$ cat src/rtl/blink_mem_arb_if.sv
// Memory-arbiter bus bundle: CPU request, LCD fetch request and the shared memory port.
// The arbiter takes the slave view; the requesters/testbench take the master view.
interface blink_mem_arb_if #(
    parameter int unsigned AW = 22
);
    logic          cpu_req;
    logic          cpu_rd;
    logic [AW-1:0] cpu_addr;
    logic          lcd_req;
    logic [AW-1:0] lcd_addr;
    logic [7:0]    mdi;
    logic [AW-1:0] ma;
    logic          moe_n;
    logic          mwe_n;
    logic          wait_n;
    logic          lcd_ack;
    logic [7:0]    lcd_data;
    logic          lcd_busy;

    modport slave (
        input  cpu_req, cpu_rd, cpu_addr, lcd_req, lcd_addr, mdi,
        output ma, moe_n, mwe_n, wait_n, lcd_ack, lcd_data, lcd_busy
    );

    modport master (
        output cpu_req, cpu_rd, cpu_addr, lcd_req, lcd_addr, mdi,
        input  ma, moe_n, mwe_n, wait_n, lcd_ack, lcd_data, lcd_busy
    );
endinterface

$ cat src/rtl/blink_mem_arb.sv
// Memory arbiter between the Z80 and the LCD fetcher. The CPU has priority
// unless the LCD has waited LCD_MAXWAIT cycles; CPU cycles are never aborted.
module blink_mem_arb #(
    parameter int unsigned AW          = 22,
    parameter int unsigned LCD_CYC     = 2,
    parameter int unsigned LCD_MAXWAIT = 8
) (
    input logic            mck,
    input logic            rin_n,
    blink_mem_arb_if.slave bus
);
    typedef enum logic [1:0] {StIdle, StCpu, StLcd} state_e;

    localparam logic [7:0] MaxWait = 8'(LCD_MAXWAIT);
    localparam logic [3:0] LcdLast = 4'(LCD_CYC - 1);

    state_e     r_state, w_state_nxt;
    logic [7:0] r_wcnt, w_wcnt_nxt;
    logic [3:0] r_lcnt, w_lcnt_nxt;
    logic [7:0] r_lcd_data, w_lcd_data_nxt;
    logic       r_ack, w_ack_nxt;
    logic       w_lreq;
    logic       w_sat;

    // The request is masked during the ack cycle so a slow requester cannot refetch.
    assign w_lreq = bus.lcd_req & ~r_ack;
    assign w_sat  = (r_wcnt == MaxWait);

    always_ff @(posedge mck or negedge rin_n) begin
        if (!rin_n) begin
            r_state    <= StIdle;
            r_wcnt     <= 8'd0;
            r_lcnt     <= 4'd0;
            r_lcd_data <= 8'h00;
            r_ack      <= 1'b0;
        end else begin
            r_state    <= w_state_nxt;
            r_wcnt     <= w_wcnt_nxt;
            r_lcnt     <= w_lcnt_nxt;
            r_lcd_data <= w_lcd_data_nxt;
            r_ack      <= w_ack_nxt;
        end
    end

    always_comb begin
        w_state_nxt    = r_state;
        w_lcnt_nxt     = r_lcnt;
        w_lcd_data_nxt = r_lcd_data;
        w_ack_nxt      = 1'b0;
        case (r_state)
            StIdle: begin
                if (w_lreq && (!bus.cpu_req || w_sat)) begin
                    w_state_nxt = StLcd;
                    w_lcnt_nxt  = 4'd0;
                end else if (bus.cpu_req) begin
                    w_state_nxt = StCpu;
                end
            end
            StCpu: begin
                if (!bus.cpu_req) begin
                    w_state_nxt = StIdle;
                end
            end
            StLcd: begin
                w_lcnt_nxt = r_lcnt + 4'd1;
                if (r_lcnt == LcdLast) begin
                    w_lcd_data_nxt = bus.mdi;
                    w_state_nxt    = StIdle;
                    w_ack_nxt      = 1'b1;
                end
            end
            default: w_state_nxt = StIdle;
        endcase
    end

    // Wait counter clears on LCD entry; otherwise it counts pending cycles and saturates.
    always_comb begin
        w_wcnt_nxt = r_wcnt;
        if (r_state == StIdle && w_state_nxt == StLcd) begin
            w_wcnt_nxt = 8'd0;
        end else if (w_lreq && r_state != StLcd && !w_sat) begin
            w_wcnt_nxt = r_wcnt + 8'd1;
        end
    end

    always_comb begin
        bus.ma    = '1;
        bus.moe_n = 1'b1;
        bus.mwe_n = 1'b1;
        case (r_state)
            StCpu: begin
                bus.ma    = bus.cpu_addr;
                bus.moe_n = ~bus.cpu_rd;
                bus.mwe_n = bus.cpu_rd;
            end
            StLcd: begin
                bus.ma    = bus.lcd_addr;
                bus.moe_n = 1'b0;
            end
            default: ;
        endcase
    end

    assign bus.wait_n   = ~(bus.cpu_req && r_state != StCpu);
    assign bus.lcd_busy = (r_state == StLcd);
    assign bus.lcd_ack  = r_ack;
    assign bus.lcd_data = r_lcd_data;

endmodule

$ cat src/flat_wrapper.sv
// flat-port wrapper written by rule: the top's interface ports become plain ports
module blink_mem_arb_flat 
#(
    parameter int unsigned AW          = 22,
    parameter int unsigned LCD_CYC     = 2,
    parameter int unsigned LCD_MAXWAIT = 8
)
  (mck, rin_n, bus_cpu_req, bus_cpu_rd, bus_cpu_addr, bus_lcd_req, bus_lcd_addr, bus_mdi, bus_ma, bus_moe_n, bus_mwe_n, bus_wait_n, bus_lcd_ack, bus_lcd_data, bus_lcd_busy);
  blink_mem_arb_if #(.AW(AW)) bus_i ();
  input logic mck;
  input logic rin_n;
  input wire logic [$bits(bus_i.cpu_req)-1:0] bus_cpu_req;
  input wire logic [$bits(bus_i.cpu_rd)-1:0] bus_cpu_rd;
  input wire logic [$bits(bus_i.cpu_addr)-1:0] bus_cpu_addr;
  input wire logic [$bits(bus_i.lcd_req)-1:0] bus_lcd_req;
  input wire logic [$bits(bus_i.lcd_addr)-1:0] bus_lcd_addr;
  input wire logic [$bits(bus_i.mdi)-1:0] bus_mdi;
  output wire logic [$bits(bus_i.ma)-1:0] bus_ma;
  output wire logic [$bits(bus_i.moe_n)-1:0] bus_moe_n;
  output wire logic [$bits(bus_i.mwe_n)-1:0] bus_mwe_n;
  output wire logic [$bits(bus_i.wait_n)-1:0] bus_wait_n;
  output wire logic [$bits(bus_i.lcd_ack)-1:0] bus_lcd_ack;
  output wire logic [$bits(bus_i.lcd_data)-1:0] bus_lcd_data;
  output wire logic [$bits(bus_i.lcd_busy)-1:0] bus_lcd_busy;
  assign bus_i.cpu_req = bus_cpu_req;
  assign bus_i.cpu_rd = bus_cpu_rd;
  assign bus_i.cpu_addr = bus_cpu_addr;
  assign bus_i.lcd_req = bus_lcd_req;
  assign bus_i.lcd_addr = bus_lcd_addr;
  assign bus_i.mdi = bus_mdi;
  assign bus_ma = bus_i.ma;
  assign bus_moe_n = bus_i.moe_n;
  assign bus_mwe_n = bus_i.mwe_n;
  assign bus_wait_n = bus_i.wait_n;
  assign bus_lcd_ack = bus_i.lcd_ack;
  assign bus_lcd_data = bus_i.lcd_data;
  assign bus_lcd_busy = bus_i.lcd_busy;
  blink_mem_arb #(.AW(AW), .LCD_CYC(LCD_CYC), .LCD_MAXWAIT(LCD_MAXWAIT)) u_core (.mck(mck), .rin_n(rin_n), .bus(bus_i));
endmodule
$ cat config.mk
export PLATFORM = ihp-sg13g2
export DESIGN_NAME = blink_mem_arb_flat
export DESIGN_NICKNAME = d
export VERILOG_FILES = /design/src/rtl/blink_mem_arb_if.sv /design/src/rtl/blink_mem_arb.sv /design/src/flat_wrapper.sv
export SDC_FILE = /design/constraint.sdc
export NUM_CORES = 1
export LEC_CHECK = 0
export BUFFER_PORTS_ARGS = -buffer_cell sg13g2_buf_2
export CAP_MARGIN = 15
export CORE_MARGIN = 20
export CORE_UTILIZATION = 45
export DETAILED_ROUTE_END_ITERATION = 7
export PLACE_DENSITY = 0.81
export SLEW_MARGIN = 40
export SYNTH_ARGS = -nofsm -noshare
export SYNTH_HDL_FRONTEND = slang
export SYNTH_SLANG_ARGS = --single-unit
$ cat constraint.sdc
create_clock -name mck -period 1.5 [get_ports mck]
set_clock_uncertainty 0.2 [all_clocks]
set_input_delay 0.075 -clock mck [delete_from_list [all_inputs] [get_ports mck]]
set_output_delay 0.075 -clock mck [all_outputs]
set_load 0.01 [all_outputs]
==> results.cfg, run 1 <==
[run_status]
status = finished clean

[sta]
maxSlewHeadroom = 0.891
finalSetupTns_ps = 0
worst_pin_slew_ps = 273
slew_viol_final = 0
rsz0062_at_grt = false
period_share = 0.925
layout_min_cycle_time_ps = 1390
whs_ps = 33.1
hold_violations = 0
finalSetupViolCount = 0
drv_fanout = 0
max_freq_ghz = 0.720

[finish]
n_antenna_cell = 0
final_nets = 339
num-fill-cells = 255
layout-drive-gt1-share = 0.370
area_delta_synth_final_pct = 45.5

[route]
wl_um = 6540
dr.pass1.iters = 4
wl_per_cell_um = 23.3
remaining_drc_errors = 0
vias_per_cell = 5.06
vias = 1422
drt_iter0_drc = 71
drtAntennaViolNets = 0

[global_routing]
grt_pass1_wl_um = 9740
grt_use_total = 0.0727
grt_pass1_vias = 1375
antenna_found_initial = 0
gr-total-overflow = 0
grt_max_degree = 9

[die]
die_h_um = 114
num_io_pins = 92
die_x_um = 114
tapCellCount = 0
rows = 18
initial_core_util = 0.491
dieArea_um2 = 12900
fp.coreArea_um2 = 4960

[setup_path]
cp-end-kind = output port
arrival_ps = 1110
critPathRequiredTime_ps = 1220
critical_path.startpoint_type = flop
cp_max_fo = 8
worst-setup-path-type = flop to output port

[synthesis]
avgSynthCellArea_um2 = 14.6
synth_comb_area_leader = simple AND/OR/NAND/NOR gates
syn_area_um2 = 2440
synth-simple-area-share = 0.160
synthCells = 167
ys_warn_count = 1
synth_compound_area_frac = 0.131
synth_fp_nets = 224
synth_mux_area_frac = 0.0670
yosysUniqueCellTypes = 25
synth-seq-area-share = 0.463
synth_xor_area_frac = 0.0417
synth-seq-cells = 23

[hold_path]
worstHoldPathType = input pin to flop

[clock_tree]
cts_tree = built
cts_buffer_depth = 2
clk_pin_slew_worst_paths_ps = 40
postCtsSetupRepairBufs = 0
cts_buffers = 5
worstSkewPairLatency_ps = 190
htreeDepth = 2
cts-root-buf = buf_4
clkSinkCount = 23

[pwr]
vdd_ir_drop_max_mv = 5.40
totalPowerFinal_mw = 2.38
leakage_nw = 111
p_per_area_nw_per_um2 = 671

[placement]
gp_congestion = 0.482
dp_hpwl_um = 5570
io_buffers = 91

[run]
maxCapViolations = 0
flip-flops by register name, summed over array words and instances (netlist names):
name                 cells
u_core.r_lcnt            4
u_core.r_state           2
u_core.bus.lcd_data      8
u_core.r_wcnt            8
u_core.bus.lcd_ack       1
metal layers:
metal   GRT usage  wire (um)  vias up
Metal1          -          -      778
Metal2      0.244       4530      611
Metal3     0.0701       1730       33
Metal4          0        290        0
Metal5          0          0        -
layout by cell type (no fill, tap or decap), types with 2 or more instances in the layout:
| cell type | netlist | final |
|---|---|---|
| nand3_1 | 3 | 3 |
| nor2_1 | 11 | 11 |
| and2_1 | 2 | 2 |
| nor3_1 | 5 | 5 |
| buf_1 | 5 | 11 |
| nand4_1 | 4 | 4 |
| o21ai_1 | 4 | 4 |
| a22oi_1 | 22 | 22 |
| nor2b_2 | 1 | 2 |
| buf_2 | 2 | 95 |
| inv_1 | 47 | 48 |
| or2_1 | 2 | 2 |
| dlygate4sd3_1 | 0 | 10 |
| a21oi_1 | 2 | 2 |
| buf_4 | 0 | 5 |
| nand2b_1 | 7 | 7 |
| xnor2_1 | 2 | 2 |
| dfrbpq_1 | 23 | 23 |
| nand2_1 | 4 | 4 |
| xor2_1 | 5 | 5 |
| mux2_1 | 9 | 9 |
through the flow:
step	cell area, um2	cells	setup WS (ps)	util
detailed placement	3290	265	171	0.664
global placement	3290	265	198	0.664
finish	3550	281	112	0.714
CTS	3540	281	33.6	0.713
floorplan	2440	167	259	-
global route	3550	281	3.27	0.714
where the power goes:
group | switching [mW] | internal, mW
Clock | 0.129 | 0.125
Sequential | 0.106 | 1.12
Combinational | 0.427 | 0.472
cell families after synthesis:
kind of cell | count (synthesis)
compound gates | 30
xor+xnor | 7
buf+inv | 55
flops | 23
mux | 9
simple gates | 43
synth_stat cells:
master	n	area share
or2_1	2	0.0074
nor3_1	5	0.019
nor2_1	11	0.033
nand4_1	4	0.018
a22oi_1	22	0.098
xnor2_1	2	0.012
a21oi_1	2	0.0074
and2_1	2	0.0074
dfrbpq_1	23	0.46
buf_1	5	0.015
buf_2	2	0.0074
nand3b_1	1	0.0052
inv_1	47	0.11
o21ai_1	4	0.015
nor2b_1	2	0.0074
nand2_1	4	0.012
buf_8	1	0.0097
a21o_1	1	0.0052
nand2b_1	7	0.026
nor2b_2	1	0.0052
nor4_2	1	0.0089
nand3_1	3	0.011
xor2_1	5	0.030
a21oi_2	1	0.0060
mux2_1	9	0.067
area by class of cell:
type                       count  area, um2  share of cell area
inverter                      47        256              0.0722
clock buffer                   5       72.6              0.0205
multi-input combinational     89        980               0.276
sequential                    23       1130               0.318
clock inverter                 1       5.44             0.00154
timing repair buffer         116       1100               0.312
critical path: stages, from the launching register on:
cell	delay [ps]
dfrbpq_1	220
nor2b_1	280
buf_1	220
a22oi_1	100
buf_2	100
what timing repair did:
action / 4_1_cts / 5_1_grt
gates cloned: 0 / 0
setup endpoints to repair: 15 / 15
hold endpoints to repair: 13 / 0
hold buffers: 10 / 0
gates resized for setup: 1 / 3
final timing paths:
path | startpoint | to | slack, ps | depth (start not counted)
max reg2reg | u_core.r_wcnt[2] | u_core.r_wcnt[3] | 160 | 6
min reg2reg | u_core.r_lcnt[3] | u_core.r_lcnt[3] | 110 | 2
min in group asynchronous | rin_n | u_core.bus.lcd_ack | 260 | 2
min | bus_lcd_req | u_core.r_wcnt[0] | 30 | 4
max in group asynchronous | rin_n | u_core.bus.lcd_data[3] | 630 | 3
max | u_core.r_state[0] | bus_ma[20] | 110 | 4
Note: power is estimated with default switching activity, not from simulation.
==> run 2, diff against run 1 <==
==> constraint.sdc (replaced) <==
create_clock -name mck -period 1.5 [get_ports mck]
set_clock_uncertainty 0.2 [all_clocks]
set_input_delay 0.15 -clock mck [delete_from_list [all_inputs] [get_ports mck]]
set_output_delay 0.15 -clock mck [all_outputs]
set_load 0.01 [all_outputs]
==> results.cfg, run 2 (synthesis results as in run 1) <==
[pwr]
vdd_ir_drop_max_mv = 5.80
totalPowerFinal_mw = 2.39
p_per_area_nw_per_um2 = 672
leakage_nw = 111

[finish]
fin_cells = 282
layout-drive-gt1-share = 0.372
n_antenna_cell = 0
final_nets = 340
finalInstanceArea_um2 = 3560
layout_common_cells = buf_2 (94), inv_1 (48), dfrbpq_1 (23)
area_delta_synth_final_pct = 46.2
layout_commonest_cell = buf_2
utilization = 0.717

[route]
metal2_length_um = 4600
dr_wl_metal3_um = 1810
vias = 1433
vias_per_cell = 5.08
wl_um = 6670
drt_iter0_drc = 65
wl_per_cell_um = 23.7
drtAntennaViolNets = 0
routed-wl-metal4_um = 265
remaining_drc_errors = 0
dr.pass1.iters = 4

[die]
rows = 18
die_h_um = 114
die_x_um = 114
num_io_pins = 92
fp.coreArea_um2 = 4960
dieArea_um2 = 12900
initial_core_util = 0.491
tapCellCount = 0

[sta]
drv_fanout = 0
worst_pin_slew_ps = 296
setup_ws_ps = 81.1
finalSetupViolCount = 0
period_share = 0.946
max_freq_ghz = 0.705
layout_min_cycle_time_ps = 1420
maxSlewHeadroom = 0.882
finalSetupTns_ps = 0
whs_ps = 97.8
hold_violations = 0
slew_viol_final = 0

[run]
maxCapViolations = 0

[setup_path]
cp-end-kind = output port
reg2regPathDepth = 5
critical_path.startpoint_type = flop
cp_max_fo = 8
arrival_ps = 1070
worst-setup-path-type = flop to output port
critPathRequiredTime_ps = 1150

[clock_tree]
htreeDepth = 2
cts_tree = built
cts-root-buf = buf_4
clkSinkCount = 23
cts_buffer_depth = 2
worstSkewPairLatency_ps = 190
clk_pin_slew_worst_paths_ps = 40
cts_buffers = 5

[run_status]
status = finished clean

[hold_path]
worstHoldPathType = input pin to flop
hold_depth = 4

[global_routing]
grt_pass1_wl_um = 9550
grt_pass1_vias = 1354
antenna_found_initial = 0
gr-total-overflow = 0
grt_use_total = 0.0716
grt_max_degree = 9

[placement]
io_buffers = 91
gp_congestion = 0.481
place_area_um2 = 3290
dpl.cell_count = 264
dp_hpwl_um = 5640
pre_cts_slack_ps = 110
[run 2: cell types whose count changed in the layout (fill, tap and decap cells not counted), sizes merged]
| cell | change |
|---|---|
| buf | +1 |
[run 2: path summary, 6_finish.rpt]
path | from | to | slack (ps)
max in group asynchronous | rin_n | u_core.r_wcnt[7] | 480
worst min-delay path | bus_lcd_req | u_core.r_wcnt[0] | 100
worst max-delay path | u_core.r_state[1] | bus_ma[13] | 80
worst max register to register | u_core.r_wcnt[0] | u_core.r_wcnt[7] | 130
min in group asynchronous | rin_n | u_core.bus.lcd_data[5] | 330
worst min register to register | u_core.bus.lcd_data[3] | u_core.bus.lcd_data[3] | 120
[run 2: where the power goes]
part	internal, mW	switching, mW	total (mW)
Clock	0.125	0.125	0.250
Sequential	1.12	0.108	1.23
Combinational	0.481	0.435	0.916
[run 2: cell type report]
cell class | count | area, um2
Fill cell | 250 | 1400
Sequential cell | 23 | 1130
Timing Repair Buffer | 117 | 1120
Multi-Input combinational cell | 89 | 983
Inverter | 47 | 256
Clock buffer | 5 | 72.6
Clock inverter | 1 | 5.44
[run 2: layer usage]
| layer | GRT usage | up-vias | share of wire |
|---|---|---|---|
| Metal4 | 0 | 0 | 0.040 |
| Metal1 | - | 786 | - |
| Metal3 | 0.0710 | 32 | 0.27 |
| Metal2 | 0.238 | 615 | 0.69 |
| Metal5 | 0 | - | 0 |
[run 2: critical path, stage by stage, from the launching register on]
cell	delay, ps
dfrbpq_1	240
nor2b_2	170
buf_2	140
buf_2	140
a22oi_1	90
buf_2	110
[run 2: timing repair]
item                                   CTS  global route
setup endpoints to repair               17            18
hold buffers                            10             0
resized for setup                        3             2
endpoints found under the hold margin   12             0
setup buffers                            0             2
==> run 3, diff against run 2 <==
--- a/config.mk
+++ b/config.mk
@@ -8,9 +8,10 @@
 export BUFFER_PORTS_ARGS = -buffer_cell sg13g2_buf_2
 export CAP_MARGIN = 15
 export CORE_MARGIN = 20
-export CORE_UTILIZATION = 45
+export CORE_UTILIZATION = 46
+export CTS_BUF_LIST = sg13g2_buf_8
 export DETAILED_ROUTE_END_ITERATION = 7
-export PLACE_DENSITY = 0.81
+export PLACE_DENSITY = 0.83
 export SLEW_MARGIN = 40
 export SYNTH_ARGS = -nofsm -noshare
 export SYNTH_HDL_FRONTEND = slang
==> results.cfg, run 3 (synthesis results as in run 1) <==
[run_status]
status = finished clean

[finish]
final_nets = 333
num-fill-cells = 256
regArea_um2 = 1130
multi_input_area_um2 = 987
area_delta_synth_final_pct = 43.1
utilization = 0.707
finalInstanceArea_um2 = 3490
layout_commonest_cell = buf_2
n_antenna_cell = 0
layout-drive-gt1-share = 0.375
layout_common_cells = buf_2 (93), inv_1 (48), dfrbpq_1 (23)

[global_routing]
grt_use_total = 0.0760
grt_pass1_vias = 1368
grt_max_degree = 9
grt_pass1_wl_um = 10100
antenna_found_initial = 0
gr-total-overflow = 0

[pwr]
p_per_area_nw_per_um2 = 727
vdd_ir_drop_max_mv = 7.09
leakage_nw = 112

[clock_tree]
worstSkewPairLatency_ps = 140
cts_tree = built
cts-root-buf = buf_8
cts_buffers = 5
htreeDepth = 2
cts_buffer_depth = 2
clkSinkCount = 23
clk_pin_slew_worst_paths_ps = 30

[setup_path]
cpLargestDelayFamily = simple AND/OR/NAND/NOR gates
max_stage_delay_ps = 220
worst-setup-path-type = flop to flop
critical_path.startpoint_type = flop
slowest_stage = dfrbpq_1
arrival_ps = 1230
cp_num_buf_inv = 1
crit_chain = nor4_2 > nand4_1 > a21oi_2 > nor2b_2 > buf_2 > nor2_1
cp_max_fo = 7
critPathRequiredTime_ps = 1330
cp-end-kind = flop

[placement]
io_buffers = 91
dp_hpwl_um = 5680
gp_congestion = 0.493
place_area_um2 = 3300

[die]
rows = 18
tapCellCount = 0
die_h_um = 113
die_x_um = 113
initial_core_util = 0.494
num_io_pins = 92
fp.coreArea_um2 = 4930
dieArea_um2 = 12700

[sta]
period_share = 0.932
finalSetupTns_ps = 0
hold_violations = 0
maxSlewHeadroom = 0.912
layout_min_cycle_time_ps = 1400
worst_pin_slew_ps = 221
whs_ps = 2.36
drv_fanout = 0
finalSetupViolCount = 0
rsz0062_at_grt = false
slew_viol_final = 0
max_freq_ghz = 0.715

[route]
routed-wl-metal4_um = 278
wl_per_cell_um = 24.8
dr.pass1.iters = 4
drt_iter0_drc = 69
metal2_length_um = 4740
drtAntennaViolNets = 0
wl_um = 6820
vias = 1438
remaining_drc_errors = 0
vias_per_cell = 5.23
dr_wl_metal3_um = 1800

[run]
maxCapViolations = 0

[hold_path]
worstHoldPathType = input pin to flop
## run 3: changes by cell type in the layout (fill, tap and decap cells not counted), sizes merged
cell,before,now
dlygate4sd3,10,3
## run 3: area by class of cell
cell class | count | area share
inverter | 47 | 0.0734
clock buffer | 5 | 0.0338
timing repair buffer | 110 | 0.285
clock inverter | 1 | 0.00156
sequential | 23 | 0.323
multi-input combinational | 89 | 0.283
## run 3: power by group
group	internal (mW)	switching (mW)	total, mW
logic	0.464	0.440	0.904
clock network	0.247	0.147	0.394
registers	1.12	0.111	1.24
## run 3: per-stage QoR
step                power [mW]  worst slack, ps  std cells
floorplan                 1.71              259        167
global placement          2.11              135        265
detailed placement        2.13              119        265
CTS                       2.55             49.2        274
global route              2.66             27.4        275
finish                    2.53              102        275
## run 3: routing by layer
layer	GRT usage	part of all wire
Metal5	0	0
Metal3	0.0744	0.26
Metal4	0	0.041
Metal2	0.255	0.69
## run 3: final timing paths
kind / start / endpoint / slack (ps) / cells after the start
max: u_core.r_wcnt[2] / u_core.r_wcnt[3] / 100 / 6
min: bus_mdi[6] / u_core.bus.lcd_data[6] / 2 / 2
max reg2reg: u_core.r_wcnt[2] / u_core.r_wcnt[3] / 100 / 6
min reg2reg: u_core.r_lcnt[3] / u_core.r_lcnt[3] / 110 / 2
max in group asynchronous: rin_n / u_core.r_wcnt[1] / 790 / 2
min in group asynchronous: rin_n / u_core.r_wcnt[4] / 50 / 1
## run 3: repair_timing
action,in CTS,in global routing
hold buffers,3,0
endpoints found under the hold margin,3,0
setup buffers,0,1
pin swaps,0,0
gates resized for setup,1,1
setup endpoints to repair,19,19
